`src/rtl/mix_columns_seq_pkg.sv`:
```
// mix_columns_seq_pkg: shared AES constants, FSM encodings and byte/column slice helpers
// for the sequenced MixColumns engine.
package mix_columns_seq_pkg;

   localparam int AES_COLS      = 4;
   localparam int AES_ROWS      = 4;
   localparam int MC_FWD_CYCLES = 4;
   localparam int MC_INV_PHASES = 3;

   localparam logic [7:0] AES_XTIME_POLY = 8'h1b;

   localparam logic [1:0] ST_IDLE = 2'd0;
   localparam logic [1:0] ST_RUN  = 2'd1;
   localparam logic [1:0] ST_FIN  = 2'd2;

   localparam logic [1:0] MC_LAST_COL   = 2'(AES_COLS - 1);
   localparam logic [1:0] MC_LAST_PHASE = 2'(MC_INV_PHASES - 1);

   // Column c occupies [127-32c -: 32]; row r of a column occupies [31-8r -: 8].
   function automatic logic [31:0] get_col(input logic [127:0] s, input logic [1:0] c);
      return s[32*(3-int'(c)) +: 32];
   endfunction

   function automatic logic [127:0] set_col(input logic [127:0] s, input logic [1:0] c,
                                            input logic [31:0] v);
      logic [127:0] r;
      r = s;
      r[32*(3-int'(c)) +: 32] = v;
      return r;
   endfunction

   function automatic logic [7:0] get_byte(input logic [31:0] col, input int r);
      return col[8*(3-r) +: 8];
   endfunction

   // Rotating left by n bytes puts row r+n of the input in row r of the result.
   function automatic logic [31:0] col_rotl(input logic [31:0] x, input int n);
      case (n)
         1:       return {x[23:0], x[31:24]};
         2:       return {x[15:0], x[31:16]};
         3:       return {x[7:0],  x[31:8]};
         default: return x;
      endcase
   endfunction

endpackage

```
`src/rtl/mix_columns_seq_xtime.sv`:
```
// mix_columns_seq_xtime: multiply one byte by 2 in GF(2^8) modulo the AES polynomial.
module mix_columns_seq_xtime
   import mix_columns_seq_pkg::*;
(
   input  logic [7:0] data_i,
   output logic [7:0] data_o
);

   assign data_o = {data_i[6:0], 1'b0} ^ (data_i[7] ? AES_XTIME_POLY : 8'h00);

endmodule

```
`src/rtl/mix_columns_seq.sv`:
```
// mix_columns_seq: AES MixColumns over a 128-bit state, one column at a time through four
// shared xtime units. Define MIX_COLUMNS_INV_EN to build the inverse path selected by `mode`.
module mix_columns_seq
   import mix_columns_seq_pkg::*;
(
   input  logic         clk,
   input  logic         rst,
   input  logic         start,
   input  logic         mode,
   input  logic [127:0] state_in,
   output logic [127:0] state_out,
   output logic         busy,
   output logic         done
);

   logic [1:0]   fsm_q, fsm_d;
   logic [1:0]   col_q, col_d;
   logic [127:0] state_q, state_d;
   logic [31:0]  col_b;
   logic [31:0]  xt_in_col;
   logic [31:0]  xt_out_col;
   logic [31:0]  fwd_col;
   logic [31:0]  mix_col;
   logic         col_done;

`ifdef MIX_COLUMNS_INV_EN
   logic         mode_q, mode_d;
   logic [1:0]   phase_q, phase_d;
   logic [31:0]  t1_q, t1_d;
   logic [31:0]  t2_q, t2_d;
   logic [31:0]  m9, m11, m13, m14, inv_col;
`endif

   assign col_b = get_col(state_q, col_q);

   for (genvar r = 0; r < AES_ROWS; r++) begin : g_xtime
      mix_columns_seq_xtime u_xtime (
         .data_i (get_byte(xt_in_col, r)),
         .data_o (xt_out_col[8*(3-r) +: 8])
      );
   end

   assign fwd_col = xt_out_col ^ col_rotl(xt_out_col, 1)
                  ^ col_rotl(col_b, 1) ^ col_rotl(col_b, 2) ^ col_rotl(col_b, 3);

`ifdef MIX_COLUMNS_INV_EN
   // The shared xtime units see b, then 2b, then 4b; their output in phase 2 is 8b.
   always_comb begin
      xt_in_col = col_b;
      if (mode_q) begin
         if (phase_q == 2'd1)      xt_in_col = t1_q;
         else if (phase_q == 2'd2) xt_in_col = t2_q;
      end
   end

   assign m9      = xt_out_col ^ col_b;
   assign m11     = xt_out_col ^ t1_q ^ col_b;
   assign m13     = xt_out_col ^ t2_q ^ col_b;
   assign m14     = xt_out_col ^ t2_q ^ t1_q;
   assign inv_col = m14 ^ col_rotl(m11, 1) ^ col_rotl(m13, 2) ^ col_rotl(m9, 3);

   assign mix_col  = mode_q ? inv_col : fwd_col;
   assign col_done = !mode_q || (phase_q == MC_LAST_PHASE);
`else
   logic unused_mode;

   assign unused_mode = mode;
   assign xt_in_col   = col_b;
   assign mix_col     = fwd_col;
   assign col_done    = 1'b1;
`endif

   always_comb begin
      // NOTE: every _d gets its hold value first, so no path through the case infers a latch.
      fsm_d   = fsm_q;
      col_d   = col_q;
      state_d = state_q;
`ifdef MIX_COLUMNS_INV_EN
      mode_d  = mode_q;
      phase_d = phase_q;
      t1_d    = t1_q;
      t2_d    = t2_q;
`endif
      case (fsm_q)
         ST_RUN: begin
`ifdef MIX_COLUMNS_INV_EN
            if (mode_q) begin
               if (phase_q == 2'd0) t1_d = xt_out_col;
               if (phase_q == 2'd1) t2_d = xt_out_col;
               phase_d = col_done ? 2'd0 : phase_q + 2'd1;
            end
`endif
            if (col_done) begin
               state_d = set_col(state_q, col_q, mix_col);
               col_d   = col_q + 2'd1;
               if (col_q == MC_LAST_COL) fsm_d = ST_FIN;
            end
         end
         default: begin
            // IDLE and FIN both accept a start; without one, FIN drops back to IDLE.
            fsm_d = ST_IDLE;
            if (start) begin
               fsm_d   = ST_RUN;
               state_d = state_in;
               col_d   = 2'd0;
`ifdef MIX_COLUMNS_INV_EN
               mode_d  = mode;
               phase_d = 2'd0;
`endif
            end
         end
      endcase
   end

   always_ff @(posedge clk) begin
      // NOTE: registers use non-blocking assignment; reset is synchronous, checked at the edge.
      if (rst) begin
         fsm_q   <= ST_IDLE;
         col_q   <= 2'd0;
         state_q <= '0;
      end else begin
         fsm_q   <= fsm_d;
         col_q   <= col_d;
         state_q <= state_d;
      end
   end

`ifdef MIX_COLUMNS_INV_EN
   always_ff @(posedge clk) begin
      if (rst) begin
         mode_q  <= 1'b0;
         phase_q <= 2'd0;
         t1_q    <= '0;
         t2_q    <= '0;
      end else begin
         mode_q  <= mode_d;
         phase_q <= phase_d;
         t1_q    <= t1_d;
         t2_q    <= t2_d;
      end
   end
`endif

   assign state_out = state_q;
   assign busy      = (fsm_q == ST_RUN);
   assign done      = (fsm_q == ST_FIN);

endmodule

```
`config.mk`:
```
export PLATFORM = ihp-sg13g2
export DESIGN_NAME = mix_columns_seq
export DESIGN_NICKNAME = d
export VERILOG_FILES = /design/src/rtl/mix_columns_seq_pkg.sv /design/src/rtl/mix_columns_seq_xtime.sv /design/src/rtl/mix_columns_seq.sv
export SDC_FILE = /design/constraint.sdc
export NUM_CORES = 1
export LEC_CHECK = 0
export BUFFER_PORTS_ARGS = -buffer_cell sg13g2_buf_2
export CORE_MARGIN = 20
export CORE_UTILIZATION = 35
export CTS_BUF_LIST = sg13g2_buf_4 sg13g2_buf_8 sg13g2_buf_16
export DETAILED_ROUTE_END_ITERATION = 10
export HOLD_SLACK_MARGIN = 0.06
export PLACE_DENSITY = 0.54
export SYNTH_ARGS = -nofsm -noshare
export SYNTH_HDL_FRONTEND = slang
export SYNTH_SLANG_ARGS = --single-unit
```
`constraint.sdc`:
```
create_clock -name clk -period 2.3 [get_ports clk]
set_clock_uncertainty 0.2 [all_clocks]
set_input_delay 0.23 -clock clk [delete_from_list [all_inputs] [get_ports clk]]
set_output_delay 0.23 -clock clk [all_outputs]
set_load 0.05 [all_outputs]
```
== Word level (Yosys, flattened, before mapping) ==
Index checks and enable logic that the tools add are counted.

* $add $sub $neg: 3
* Equality and inequality tests: 4
* Shift operators: 3
* Mux-type cells: 12
* Bitwise logic cells: 8
* Reduce and logical (&&, ||, !) cells: 1

{| class="wikitable"
|+ Operators with widths
! kind !! number
|-
| $mux W128 || 2
|-
| $bwmux W128 || 1
|-
| $shift A32 B33 Y128 const A || 1
|-
| $shiftx A128 B8 Y32 || 1
|-
| $shiftx A32 B33 Y128 || 1
|-
| $xor A32 B32 Y32 || 4
|-
| $neg A8 Y33 || 1
|-
| $xor A8 B8 Y8 || 4
|-
| $mux W5 || 4
|-
| $mux W2 || 4
|-
| $eq A2 B2 Y1 const B || 2
|-
| $sub A2 B2 Y3 const A || 1
|-
| $add A2 B1 Y2 const B || 1
|-
| $eq A2 B1 Y1 const B || 1
|-
| $ne A2 B1 Y1 const B || 1
|-
| $reduce_bool A2 Y1 || 1
|-
| $mux W1 || 1
|}

* Bits in registers: 132
* Bits of input ports: 132
* Output and inout port bits: 130
* Word-level logic and storage cells: 34

== Longest topological paths before layout ==
Gate-level depths: netlist of the first run.

* Depth in word-level cells: 11
* Gate-level depth with buffers: 10
* Mapped depth without buffers: 6

== Hierarchy ==
From an unflattened synthesis of the first run, not the netlist that was laid out.

* Cell total of the unflattened synthesis: 1,010
* Area, all modules: 16,571.7 µm²

{| class="wikitable"
|+ Modules (own cells, without submodules)
! module !! instances !! cells an instance !! area an instance (µm²) !! sequential area each (µm²)
|-
| mix_columns_seq || 1 || 978 || 16,252.3 || 6,466.5
|-
| mix_columns_seq_xtime || 4 || 8 || 79.8 || 0.0
|}

== Worst setup path before layout of the first run ==
No wires, ideal clock.

* Path kind: reg2reg
* From: register state_q[31], in the netlist state_out[31]
* To: register state_q[121], in the netlist state_out[121]
* Setup time: 0.139 ns
* Arrival time: 1.303 ns
* Required time: 1.961 ns
* Path slack: 0.658 ns
* Stages on the path, launching flop included: 6
* Buffers on the path: 0
* Period minus slack after synthesis: 1.642 ns
* Path through: dfrbpq_1 > mux4_1 > xor2_1 > xnor2_1 > xnor2_1 > a221oi_1

* Longest elaborated chain between the ends: 10

{| class="wikitable"
|+ Ends and longest elaborated chain
! item !! line !! source
|-
| from (decl) || mix_columns_seq.sv:18 || <nowiki>logic [127:0] state_q, state_d;</nowiki>
|-
| from (signal assigned) || mix_columns_seq.sv:124 || <nowiki>state_q <= state_d;</nowiki>
|-
| $shiftx A128 B8 Y32 * || mix_columns_seq_pkg.sv:21 || <nowiki>return s[32*(3-int'(c)) +: 32];</nowiki>
|-
| $mux W5 || mix_columns_seq_xtime.sv:9 || <nowiki>assign data_o = {data_i[6:0], 1'b0} ^ (data_i[7] ? AES_XTIME_POLY : 8'h00);</nowiki>
|-
| $xor A8 B8 Y8 || mix_columns_seq_xtime.sv:9 ||
|-
| $xor A32 B32 Y32 || mix_columns_seq.sv:43 || <nowiki>assign fwd_col = xt_out_col ^ col_rotl(xt_out_col, 1)</nowiki>
|-
| $xor A32 B32 Y32 (2 in a row) || mix_columns_seq.sv:44 || <nowiki>^ col_rotl(col_b, 1) ^ col_rotl(col_b, 2) ^ col_rotl(col_b, 3);</nowiki>
|-
| $xor A32 B32 Y32 * || mix_columns_seq.sv:44 ||
|-
| $shiftx A32 B33 Y128 * || mix_columns_seq_pkg.sv:28 || <nowiki>r[32*(3-int'(c)) +: 32] = v;</nowiki>
|-
| $bwmux W128 * || mix_columns_seq_pkg.sv:28 ||
|-
| $mux W128 * || mix_columns_seq.sv:84 || <nowiki>case (fsm_q)</nowiki>
|}

Mark *: on every way between the ends. The rest lies on a longest branch, timed or not.
A chain may end at the register's enable or synchronous reset.

== Final worst setup path of the first run ==
* From: register col_q[1]
* To: register state_q[32], in the netlist state_out[32]

* Longest elaborated chain between the ends: 11
* Elaborated cells between the ends (all ways): 19
* Those cells by class: add/sub (2); shift (3); mux (6); bitwise (8)

{| class="wikitable"
|+ Ends and longest elaborated chain
! item !! line !! source
|-
| from (decl) || mix_columns_seq.sv:17 || <nowiki>logic [1:0] col_q, col_d;</nowiki>
|-
| from (signal assigned) || mix_columns_seq.sv:123 || <nowiki>col_q <= col_d;</nowiki>
|-
| $sub A2 B2 Y3 * || mix_columns_seq_pkg.sv:21, mix_columns_seq_pkg.sv:28 ||
|-
| $shiftx A128 B8 Y32 || mix_columns_seq_pkg.sv:21 ||
|-
| $mux W5 || mix_columns_seq_xtime.sv:9 ||
|-
| $xor A8 B8 Y8 || mix_columns_seq_xtime.sv:9 ||
|-
| $xor A32 B32 Y32 || mix_columns_seq.sv:43 ||
|-
| $xor A32 B32 Y32 (3 in a row) || mix_columns_seq.sv:44 ||
|-
| $shiftx A32 B33 Y128 || mix_columns_seq_pkg.sv:28 ||
|-
| $bwmux W128 * || mix_columns_seq_pkg.sv:28 ||
|-
| $mux W128 * || mix_columns_seq.sv:84 ||
|}

Marked as above.

==> metrics.txt, run 1 <==
# TYPE chip_impl_metric gauge
chip_impl_metric{name="metal4_length",unit="mm"} 1.316
chip_impl_metric{name="syn_area_per_cell",unit="µm²"} 17.21
chip_impl_info{name="clock-root-buffer",value="buf_8"} 1
chip_impl_metric{name="grt_first_pass_wirelength",unit="mm"} 71.19
chip_impl_info{name="violations",value="fanout limit"} 1
chip_impl_metric{name="placement.io_buffers",unit=""} 260
chip_impl_metric{name="grt_max_degree",unit=""} 17
chip_impl_metric{name="cp_max_fo",unit=""} 8
chip_impl_metric{name="share_of_the_clock_period_used_by_the_worst_path",unit="%"} 90.64
chip_impl_info{name="crit_type",value="reg -> reg"} 1
chip_impl_info{name="tritoncts",value="done"} 1
chip_impl_info{name="synth_comb_area_leader",value="compound AO/OA/AOI/OAI gates"} 1
chip_impl_metric{name="pins_over_their_fanout_limit",unit=""} 1
chip_impl_metric{name="post_drt_wl_per_cell",unit="µm"} 33.73
chip_impl_info{name="start_kind",value="flip-flop"} 1
chip_impl_metric{name="detail_route.vias_per_cell",unit=""} 5.801
chip_impl_metric{name="ir_drop",unit="mV"} 6.235
chip_impl_metric{name="clkLatencyLatePin",unit="ns"} 0.37
chip_impl_metric{name="via_count_of_the_first_global_routing_pass",unit=""} 8726
chip_impl_metric{name="cts-root-to-sink-buffers",unit=""} 3
chip_impl_metric{name="synth_compound_gate_area_share",unit="%"} 21.90
chip_impl_metric{name="postLayoutCoreUtil",unit="%"} 53.45
chip_impl_metric{name="finalNetCount",unit=""} 1593
chip_impl_info{name="grt_setup_unrepaired",value="no"} 1
chip_impl_metric{name="post_route_cells_drive_above_1_share",unit="%"} 22.28
chip_impl_info{name="layout.cells.most_common",value="buf_2"} 1
chip_impl_metric{name="layout.filler_cells",unit=""} 2342
chip_impl_metric{name="die_area",unit="µm²"} 59930
chip_impl_info{name="layout_common_cells",value="buf_2 (272), dfrbpq_1 (132), tiehi (132), dlygate4sd3_1 (132), o21ai_1 (126)"} 1
chip_impl_metric{name="die_width",unit="µm"} 244.8
chip_impl_metric{name="relSlewSlack",unit="%"} 84.17
chip_impl_metric{name="hpwlAfterDp",unit="mm"} 39.09
chip_impl_metric{name="synth_mux_area_share",unit="%"} 8.429
chip_impl_metric{name="ys.warnings.count",unit=""} 1
chip_impl_info{name="status",value="complete, but fails checks"} 1
chip_impl_metric{name="finish.instance_area",unit="µm²"} 21900
chip_impl_metric{name="initial_antenna_violation_count",unit=""} 0
chip_impl_info{name="worstSetupEndpointType",value="flip-flop"} 1
chip_impl_metric{name="synth.distinct_cells",unit=""} 27
chip_impl_metric{name="global_route.overflow_total",unit=""} 0
chip_impl_metric{name="cts_repair_resized_insts",unit=""} 0
chip_impl_metric{name="syn_inst",unit=""} 853
chip_impl_metric{name="power.density",unit="nW/µm²"} 453.2
chip_impl_info{name="reg2reg_start",value="col_q[1]"} 1
chip_impl_metric{name="detail_route.first_pass.iterations",unit=""} 4
chip_impl_info{name="hold_path_startpoint",value="state_out[37]"} 1
chip_impl_metric{name="route.metal3.wl",unit="mm"} 22.71
chip_impl_metric{name="mappedNetlistArea",unit="µm²"} 14680
chip_impl_metric{name="start_util",unit="%"} 35.84
chip_impl_metric{name="drt_first_iter_violations",unit=""} 595
chip_impl_info{name="hp-class",value="reg -> reg"} 1
chip_impl_metric{name="cts.reportedPaths.clkPinSlew",unit="ns"} 0.03
chip_impl_metric{name="route.antenna.remaining_nets",unit=""} 0
chip_impl_metric{name="htreeDepth",unit=""} 5
chip_impl_metric{name="maxClockFrequency",unit="MHz"} 479.7
chip_impl_metric{name="place_area",unit="µm²"} 18220
chip_impl_metric{name="std_cell_rows",unit=""} 53
chip_impl_metric{name="minimum_period_implied_by_the_final_worst_setup_slack",unit="ns"} 2.085
chip_impl_metric{name="design.portCount",unit=""} 262
chip_impl_metric{name="timing_max_transition_violations_final",unit=""} 0
chip_impl_metric{name="worst_pin_slew",unit="ns"} 0.3970
chip_impl_metric{name="finalHoldViolCount",unit=""} 0
chip_impl_metric{name="core",unit="µm²"} 40970
chip_impl_metric{name="critical_path_required",unit="ns"} 2.33
chip_impl_metric{name="routed_wl",unit="mm"} 49.35
chip_impl_metric{name="p_leak",unit="nW"} 1346
chip_impl_metric{name="maxCapViolCount",unit=""} 0
chip_impl_metric{name="report.final.setup_viol",unit=""} 0
chip_impl_info{name="critPathLaunch",value="col_q[1]"} 1
chip_impl_metric{name="seq_area_frac_synth",unit="%"} 44.05
chip_impl_metric{name="synth_xor_xnor_area_share",unit="%"} 10.78
chip_impl_metric{name="area.growth.synth_to_final",unit="%"} 49.17
chip_impl_metric{name="antenna_cells",unit=""} 0
chip_impl_metric{name="arrival",unit="ns"} 2.11
chip_impl_metric{name="drcViolationCount",unit=""} 0
chip_impl_metric{name="num_vias",unit=""} 8487
chip_impl_metric{name="gp_congestion",unit=""} 0.5732
chip_impl_metric{name="tns",unit="ns"} 0
chip_impl_metric{name="ys_ff_latch",unit=""} 132
chip_impl_metric{name="synth_simple_gate_area_share",unit="%"} 7.292
chip_impl_metric{name="drt-metal2-wl",unit="mm"} 25.33
chip_impl_metric{name="tritoncts_num_sinks",unit=""} 132
chip_impl_metric{name="tap-cell-count",unit=""} 0
chip_impl_metric{name="fin_hold_ws",unit="ns"} 0.1100
chip_impl_metric{name="floorplan.die.height",unit="µm"} 244.8
chip_impl_metric{name="numCtsBuffers",unit=""} 49
chip_impl_metric{name="global_route_usage_sum",unit="%"} 10.71
## layer usage
layer   vias up  GRT usage, %  share of wire (%)
Metal1     4290             -                  -
Metal2     3974         26.16                 51
Metal3      223         17.52                 46
Metal4        0       0.05058                2.7
Metal5        -             0                  0
## worst max-delay path: stages, from the launching register on
cell and delay (ns):
dfrbpq_1 0.18, buf_2 0.20, buf_8 0.16, mux4_1 0.37, xor2_1 0.24, xor2_1 0.16
xnor2_1 0.26, a221oi_1 0.16
## per-stage QoR
stage | total power [mW] | setup WS [ns] | std cells
floorplan | 5.747 | 0.6584 | 984
global placement | 6.872 | 0.2486 | 1278
detailed placement | 6.875 | 0.2124 | 1278
CTS | 9.975 | 0.1969 | 1463
global route | 10.35 | 0.06826 | 1463
finish | 9.924 | 0.2153 | 1463
## final cells by class
class                           count  area [µm²]  area share (%)
Inverter                           75       408.2           1.864
Sequential cell                   132        6467           29.53
Multi-Input combinational cell    564        7105           32.45
Clock buffer                       49        1504           6.869
Tie cell                          132       958.0           4.375
Clock inverter                      4       21.77         0.09943
Timing Repair Buffer              507        5434           24.82
## report_power, final
group | internal [mW] | total [mW] | switching (mW)
Clock | 2.06 | 2.95 | 0.879
Sequential | 3.50 | 3.66 | 0.162
Combinational | 1.13 | 3.32 | 2.19
Total | 6.70 | 9.92 | 3.23
## logic make-up (layout without fill, tap and decap cells)
family	after synthesis	count (layout)
buffers and inverters	156	635
xor gates and xnor gates	109	109
AOI/OAI and AO/OA	295	295
DFF	132	132
other	1	132
and+or+nand+nor	127	127
muxes	33	33
## state kept, by name (all words and copies together), names as in the netlist
signal / count
col_q: 2
fsm_q: 2
state_out: 128
## cell usage after synthesis, drive strengths merged
library cell    n  area [µm²]
or2             2       18.14
nand2b          2       18.14
nand3          59       535.2
a21o           40       508.0
inv            75       408.2
o21ai         126        1143
nor2           23       166.9
mux2            1       18.14
a221oi         72        1045
buf            81       693.1
nand2          28       203.2
xor2           23       333.8
tiehi           1       7.258
a22oi           1       10.85
or3             1       12.70
xnor2          86        1248
mux4           32        1219
dfrbpq        132        6467
nand3b          2       25.40
and2            1       9.072
a21oi          56       508.0
nor2b           1       9.072
nor3            8       72.58
## worst paths after layout
check,to,slack [ns],cells after the start
worst max register to register,state_out[32],0.22,7
worst min register to register,state_out[37],0.11,2
worst max-delay path,state_out[32],0.22,7
worst min-delay path,state_out[37],0.11,2
## timing repair
| item | CTS | global route |
|---|---|---|
| hold endpoints to repair | 128 | 0 |
| setup buffers | 0 | 0 |
| hold buffers | 132 | 0 |
Note: power is estimated with default switching activity, not from simulation.
==> inputs of run 2 (changes only) <==
Settings changed: RECOVER_POWER set to 50, SLEW_MARGIN set to 20.
==> run 2 against run 1 <==
The run still ends with fanout limit unresolved; combinational power shrank 2%; via count about the same; design area fell by 1.1%; power decreased by 0.67%; global-route usage stayed put; largest power group unchanged; critical path type unchanged; routed wire length shrank 0.41%; largest cell class unchanged; fmax is 0.83% lower; clock power about the same; register-to-register slack worse by 0.02 ns.
==> metrics.txt, run 2 (synthesis results as in run 1) <==
# TYPE chip_impl_metric gauge
chip_impl_info{name="status",value="complete, but fails checks"} 1
chip_impl_info{name="violations",value="fanout limit"} 1
chip_impl_metric{name="fin_hold_ws",unit="ns"} 0.1113
chip_impl_info{name="grt_setup_unrepaired",value="no"} 1
chip_impl_metric{name="critical_path.n_buffers_inverters",unit=""} 2
chip_impl_metric{name="maxCapViolCount",unit=""} 0
chip_impl_metric{name="die_width",unit="µm"} 244.8
chip_impl_metric{name="post-cts-setup-buffers",unit=""} 0
chip_impl_metric{name="floorplan.die.height",unit="µm"} 244.8
chip_impl_metric{name="initial_antenna_violation_count",unit=""} 0
chip_impl_metric{name="post_drt_wl_per_cell",unit="µm"} 33.59
chip_impl_info{name="critical_path.cell_chain",value="buf_2 > buf_2 > mux4_1 > xor2_1 > xor2_1 > xnor2_1 > a221oi_1"} 1
chip_impl_metric{name="antenna_cells",unit=""} 0
chip_impl_metric{name="worst_pin_slew",unit="ns"} 0.4045
chip_impl_metric{name="gp_congestion",unit=""} 0.5732
chip_impl_metric{name="cp.depth",unit=""} 7
chip_impl_metric{name="layout.filler_cells",unit=""} 2416
chip_impl_metric{name="power.density",unit="nW/µm²"} 455.0
chip_impl_metric{name="core",unit="µm²"} 40970
chip_impl_metric{name="drt_first_iter_violations",unit=""} 564
chip_impl_metric{name="largest_register_ff_count",unit=""} 128
chip_impl_metric{name="numCtsBuffers",unit=""} 49
chip_impl_metric{name="area.growth.synth_to_final",unit="%"} 47.57
chip_impl_metric{name="htreeDepth",unit=""} 5
chip_impl_metric{name="grt_first_pass_wirelength",unit="mm"} 71.19
chip_impl_metric{name="pins_over_their_fanout_limit",unit=""} 1
chip_impl_metric{name="std_cell_rows",unit=""} 53
chip_impl_metric{name="tritoncts_num_sinks",unit=""} 132
chip_impl_metric{name="grt_max_degree",unit=""} 17
chip_impl_info{name="start_kind",value="flip-flop"} 1
chip_impl_metric{name="report.final.setup_viol",unit=""} 0
chip_impl_metric{name="timing_max_transition_violations_final",unit=""} 0
chip_impl_metric{name="global_route.overflow_total",unit=""} 0
chip_impl_metric{name="routed_wl",unit="mm"} 49.15
chip_impl_metric{name="arrival",unit="ns"} 2.12
chip_impl_metric{name="critical_path_required",unit="ns"} 2.32
chip_impl_metric{name="design.portCount",unit=""} 262
chip_impl_metric{name="start_util",unit="%"} 35.84
chip_impl_info{name="tritoncts",value="done"} 1
chip_impl_metric{name="clkLatencyLatePin",unit="ns"} 0.37
chip_impl_metric{name="share_of_the_clock_period_used_by_the_worst_path",unit="%"} 91.40
chip_impl_metric{name="global_route_usage_sum",unit="%"} 10.71
chip_impl_metric{name="ir_drop",unit="mV"} 6.282
chip_impl_metric{name="worstRegToRegCells",unit=""} 7
chip_impl_metric{name="maxClockFrequency",unit="MHz"} 475.7
chip_impl_metric{name="cts-root-to-sink-buffers",unit=""} 3
chip_impl_info{name="layout_common_cells",value="buf_1 (227), buf_2 (143), dfrbpq_1 (132), tiehi (132), dlygate4sd3_1 (132)"} 1
chip_impl_metric{name="cp_max_fo",unit=""} 7
chip_impl_info{name="layout.cells.most_common",value="buf_1"} 1
chip_impl_metric{name="placement.io_buffers",unit=""} 260
chip_impl_metric{name="relSlewSlack",unit="%"} 83.87
chip_impl_info{name="crit_slowest_cell",value="mux4_1"} 1
chip_impl_info{name="hp-class",value="reg -> reg"} 1
chip_impl_info{name="crit_type",value="reg -> reg"} 1
chip_impl_metric{name="postLayoutCoreUtil",unit="%"} 52.88
chip_impl_metric{name="detail_route.first_pass.iterations",unit=""} 4
chip_impl_metric{name="post_route_cells_drive_above_1_share",unit="%"} 13.47
chip_impl_metric{name="finalHoldViolCount",unit=""} 0
chip_impl_metric{name="cp_slowest_stage_delay",unit="ns"} 0.34
chip_impl_metric{name="num_vias",unit=""} 8492
chip_impl_metric{name="tns",unit="ns"} 0
chip_impl_metric{name="hold_path_depth",unit=""} 2
chip_impl_metric{name="finalNetCount",unit=""} 1593
chip_impl_info{name="worst_path_dominant_cell_family",value="XOR/XNOR gates"} 1
chip_impl_metric{name="detail_route.vias_per_cell",unit=""} 5.805
chip_impl_metric{name="tap-cell-count",unit=""} 0
chip_impl_metric{name="p_leak",unit="nW"} 1340
chip_impl_metric{name="die_area",unit="µm²"} 59930
chip_impl_info{name="worstSetupEndpointType",value="flip-flop"} 1
chip_impl_metric{name="via_count_of_the_first_global_routing_pass",unit=""} 8726
chip_impl_metric{name="hpwlAfterDp",unit="mm"} 39.09
chip_impl_info{name="clock-root-buffer",value="buf_8"} 1
chip_impl_metric{name="minimum_period_implied_by_the_final_worst_setup_slack",unit="ns"} 2.102
chip_impl_metric{name="route.antenna.remaining_nets",unit=""} 0
chip_impl_metric{name="cts.reportedPaths.clkPinSlew",unit="ns"} 0.03
chip_impl_metric{name="drcViolationCount",unit=""} 0
run 2: changes by cell type in the layout (fill, tap and decap cells not counted):
cell	previous run	this run
buf_2	272	143
buf_1	98	227
run 2: area by class of cell:
class | count | area, µm² | area share (%)
tie cells | 132 | 958.0 | 4.422
repair buffers | 507 | 5200 | 24.00
multi-input cells | 564 | 7105 | 32.80
clock buffers | 49 | 1504 | 6.943
clock inverters | 4 | 21.77 | 0.1005
inverters | 75 | 408.2 | 1.884
flip-flops and latches | 132 | 6467 | 29.85
run 2: power by group:
part | total, mW | switching (mW) | internal (mW)
sequential | 3.66 | 0.158 | 3.50
clock | 2.95 | 0.879 | 2.07
combinational | 3.26 | 2.19 | 1.07
total | 9.86 | 3.22 | 6.63
run 2: per-stage QoR:
step	cells	cell area (µm²)	power, mW	setup WS, ns
floorplan	984	15630	5.747	0.6584
global placement	1278	18220	6.872	0.2486
detailed placement	1278	18220	6.875	0.2124
CTS	1463	21900	9.975	0.1969
global route	1463	21660	10.29	0.06828
finish	1463	21660	9.858	0.1979
run 2: what timing repair did:
item	in CTS	in global routing
setup endpoints to repair	0	0
endpoints found under the hold margin	128	0
hold buffers	132	0
gates resized for setup	0	0
run 2: worst register-to-register path, delay by kind of cell (launching register included):
family	cells	stage delay (ns)
buffers and inverters	2	0.40
AO/OA/AOI/OAI	1	0.18
flip-flops	1	0.18
XOR/XNOR	3	0.65
multiplexers	1	0.34
run 2: path summary, 6_finish.rpt:
path	startpoint	end	slack [ns]
setup reg to reg	col_q[1]	state_out[111]	0.20
setup / recovery	col_q[1]	state_out[111]	0.20
hold reg to reg	state_out[37]	state_out[37]	0.11
hold / removal	state_out[37]	state_out[37]	0.11
run 2: metal layers:
layer | up-vias | wire length, µm | GRT usage [%]
Metal3 | 236 | 22630 | 17.52
Metal5 | - | 0 | 0
Metal2 | 3965 | 24950 | 26.16
Metal1 | 4291 | - | -
Metal4 | 0 | 1568 | 0.05058
==> inputs of run 3 (changes only) <==
Settings changed: ABC_AREA set to 1, PLACE_DENSITY 0.54 to 0.52.
==> run 3 against run 2 <==
The run still ends with fanout limit unresolved; first-iteration DRC count is 41% higher; critical path depth increased by 4; synthesized cell count rose by 72%; utilization shrank 3.3 points; design area up 19%; largest cell class unchanged; largest power group unchanged; highest routed layer is now Metal5.
==> metrics.txt, run 3 <==
# TYPE chip_impl_metric gauge
chip_impl_info{name="status",value="complete, but fails checks"} 1
chip_impl_info{name="violations",value="fanout limit"} 1
chip_impl_metric{name="global_route.overflow_total",unit=""} 0
chip_impl_metric{name="p_leak",unit="nW"} 1784
chip_impl_metric{name="numCtsBuffers",unit=""} 49
chip_impl_metric{name="report.final.setup_viol",unit=""} 0
chip_impl_metric{name="gp_congestion",unit=""} 0.5624
chip_impl_metric{name="clkLatencyLatePin",unit="ns"} 0.38
chip_impl_metric{name="maxClockFrequency",unit="MHz"} 461.6
chip_impl_metric{name="std_cell_rows",unit=""} 60
chip_impl_metric{name="finalNetCount",unit=""} 2277
chip_impl_metric{name="htreeDepth",unit=""} 5
chip_impl_info{name="postSynth.topFlopCell",value="dfrbpq_1"} 1
chip_impl_metric{name="sw_frac_of_total",unit="%"} 32.17
chip_impl_metric{name="antenna_cells",unit=""} 0
chip_impl_metric{name="ys.warnings.count",unit=""} 1
chip_impl_metric{name="timing_max_transition_violations_final",unit=""} 0
chip_impl_metric{name="die_width",unit="µm"} 270.4
chip_impl_metric{name="start_util",unit="%"} 35.63
chip_impl_metric{name="core",unit="µm²"} 52150
chip_impl_metric{name="syn_area_per_cell",unit="µm²"} 12.66
chip_impl_metric{name="grt_first_pass_wirelength",unit="mm"} 97.17
chip_impl_metric{name="route.metal3.wl",unit="mm"} 31.76
chip_impl_metric{name="cp_max_fo",unit=""} 8
chip_impl_info{name="post_synth_most_frequent_cells",value="nand2_1 (278), a21oi_1 (230), nor2_1 (147), nand3_1 (133), dfrbpq_1 (132)"} 1
chip_impl_metric{name="placement.io_buffers",unit=""} 260
chip_impl_metric{name="critical_path_required",unit="ns"} 2.34
chip_impl_info{name="worst_path_dominant_cell_family",value="simple AND/OR/NAND/NOR gates"} 1
chip_impl_metric{name="via_count_of_the_first_global_routing_pass",unit=""} 12290
chip_impl_metric{name="metal4_length",unit="mm"} 2.920
chip_impl_metric{name="global_route_usage_sum",unit="%"} 12.12
chip_impl_metric{name="cellInternalPower",unit="mW"} 6.369
chip_impl_metric{name="cts-root-to-sink-buffers",unit=""} 3
chip_impl_info{name="critical_path.cell_chain",value="buf_8 > buf_1 > buf_1 > nor2_1 > nor3_1 > nor2_2 > xnor2_1 > nand2_2 > nand3_1 > nand3_1 > a21oi_1"} 1
chip_impl_metric{name="design.portCount",unit=""} 262
chip_impl_info{name="crit_type",value="reg -> reg"} 1
chip_impl_metric{name="relSlewSlack",unit="%"} 85.68
chip_impl_metric{name="maxCapViolCount",unit=""} 0
chip_impl_metric{name="route.antenna.remaining_nets",unit=""} 0
chip_impl_metric{name="drcViolationCount",unit=""} 0
chip_impl_metric{name="routed_wl",unit="mm"} 68.08
chip_impl_metric{name="tns",unit="ns"} 0
chip_impl_metric{name="worst_pin_slew",unit="ns"} 0.3590
chip_impl_metric{name="hpwlAfterDp",unit="mm"} 56.72
chip_impl_metric{name="fin_total_pwr",unit="mW"} 9.393
chip_impl_metric{name="largest_register_ff_count",unit=""} 128
chip_impl_metric{name="critical_path.n_buffers_inverters",unit=""} 3
chip_impl_info{name="tritoncts",value="done"} 1
chip_impl_info{name="layout_common_cells",value="buf_1 (284), nand2_1 (278), a21oi_1 (230)"} 1
chip_impl_metric{name="synth.distinct_cells",unit=""} 28
chip_impl_info{name="crit_slowest_cell",value="buf_1"} 1
chip_impl_info{name="hp-class",value="reg -> reg"} 1
chip_impl_metric{name="share_of_the_clock_period_used_by_the_worst_path",unit="%"} 94.20
chip_impl_metric{name="power.share.clock",unit="%"} 31.9
chip_impl_info{name="start_kind",value="flip-flop"} 1
chip_impl_metric{name="tap-cell-count",unit=""} 0
chip_impl_metric{name="mappedNetlistArea",unit="µm²"} 18580
chip_impl_metric{name="post_drt_wl_per_cell",unit="µm"} 31.71
chip_impl_metric{name="net-switching-power",unit="mW"} 3.022
chip_impl_metric{name="pins_over_their_fanout_limit",unit=""} 1
chip_impl_metric{name="power.density",unit="nW/µm²"} 363.6
chip_impl_metric{name="cts.reportedPaths.clkPinSlew",unit="ns"} 0.02
chip_impl_info{name="netlist_top_cells_area",value="dfrbpq_1 (35%), a21oi_1 (11%), nand2_1 (11%)"} 1
chip_impl_metric{name="die_area",unit="µm²"} 73120
chip_impl_info{name="grt_setup_unrepaired",value="no"} 1
chip_impl_metric{name="ys_ff_latch",unit=""} 132
chip_impl_metric{name="cp_slowest_stage_delay",unit="ns"} 0.23
chip_impl_info{name="clock-root-buffer",value="buf_8"} 1
chip_impl_metric{name="arrival",unit="ns"} 2.21
chip_impl_metric{name="detail_route.first_pass.iterations",unit=""} 4
chip_impl_metric{name="tritoncts_num_sinks",unit=""} 132
chip_impl_metric{name="ir_drop",unit="mV"} 14.01
chip_impl_metric{name="share_seq_of_total_power",unit="%"} 37.0
chip_impl_metric{name="minimum_period_implied_by_the_final_worst_setup_slack",unit="ns"} 2.167
chip_impl_metric{name="post_route_cells_drive_above_1_share",unit="%"} 15.14
chip_impl_metric{name="seq_area_frac_synth",unit="%"} 34.80
chip_impl_metric{name="drt_first_iter_violations",unit=""} 797
chip_impl_metric{name="synth_top_area_share",unit="%"} 34.80
chip_impl_metric{name="syn_inst",unit=""} 1468
chip_impl_metric{name="num_vias",unit=""} 12200
chip_impl_info{name="synth_top_cell_by_area",value="dfrbpq_1"} 1
chip_impl_metric{name="initial_antenna_violation_count",unit=""} 0
chip_impl_metric{name="grt_max_degree",unit=""} 17
chip_impl_metric{name="finalHoldViolCount",unit=""} 0
chip_impl_info{name="synth.most_common_cell",value="nand2_1"} 1
chip_impl_metric{name="power.share.combinational",unit="%"} 31.1
chip_impl_metric{name="area.growth.synth_to_final",unit="%"} 39.04
chip_impl_info{name="layout.cells.most_common",value="buf_1"} 1
chip_impl_info{name="worstSetupEndpointType",value="flip-flop"} 1
chip_impl_metric{name="detail_route.vias_per_cell",unit=""} 5.684
chip_impl_metric{name="floorplan.die.height",unit="µm"} 270.4
chip_impl_metric{name="drt-metal2-wl",unit="mm"} 33.31
==> run 3: cell count changes in the layout (fill, tap and decap cells not counted), sizes merged, moves of 32 or more <==
cell and change:
nand2 +317, a21oi +174, nor2 +152, nand3 +74, buf +73, a221oi -71
a21o -40, nor2b +34, mux4 -32
==> run 3: path summary, 6_finish.rpt <==
check,start,to,slack (ns),cells after the start
min reg2reg,state_out[18],state_out[18],0.14,2
max,col_q[0],state_out[94],0.13,11
min,state_out[18],state_out[18],0.14,2
max reg2reg,col_q[0],state_out[94],0.13,11
==> run 3: timing repair <==
item,4_1_cts,5_1_grt
setup buffers,0,1
hold buffers,136,0
endpoints found under the setup margin,0,6
hold endpoints to repair,130,0
resized for setup,0,1
==> run 3: power by group through the flow <==
stage / combinational [mW] / sequential (mW) / clock [mW]
2_1_floorplan: 1.47 / 3.76 / 0
3_3_place_gp: 2.74 / 3.50 / 0
3_5_place_dp: 2.76 / 3.50 / 0
4_1_cts: 2.91 / 3.48 / 3.01
5_1_grt: 3.16 / 3.49 / 3.12
6_report: 2.92 / 3.48 / 3.00
==> run 3: logic make-up after synthesis <==
logic type             count (synthesis)  share of synthesized area, %
AO/OA/AOI/OAI                        346                         17.11
XOR/XNOR                              63                         4.922
buffers and inverters                168                         8.847
AND/OR/NAND/NOR                      758                         34.28
flip-flops                           132                         34.80
other                                  1                       0.03906
==> run 3: metal layers <==
metal   share of wire (%)  GRT usage, %
Metal5               0.14             0
Metal4                4.3        0.2191
Metal3                 47         20.33
Metal2                 49         28.79
==> run 3: cell type report <==
type                    count  area, µm²
fillers                  3268      26310
multi-input cells        1167      10470
flip-flops and latches    132       6467
repair buffers            584       5929
clock buffers              49       1504
tie cells                 132      958.0
inverters                  79      488.1
clock inverters             4      21.77
==> run 3: worst reg2reg max path: stages (launching register included) <==
cell	delay, ns
dfrbpq_1	0.21
buf_8	0.13
buf_1	0.20
buf_1	0.23
nor2_1	0.07
nor3_1	0.17
nor2_2	0.14
xnor2_1	0.18
nand2_2	0.06
nand3_1	0.22
nand3_1	0.16
a21oi_1	0.08
==> run 3: per-stage QoR <==
step           utilization (%)  instance area [µm²]  std cells  setup WS, ns  hold slack [ns]
5_1_grt                  49.54                25840       2147       0.01323           0.1554
6_report                 49.54                25840       2147        0.1334           0.1427
4_1_cts                  49.96                26050       2146       0.03626           0.1438
2_1_floorplan                -                19530       1599        0.8023           0.1664
3_3_place_gp             42.77                22300       1957        0.2046           0.1314
3_5_place_dp             42.77                22300       1957        0.1764           0.1337
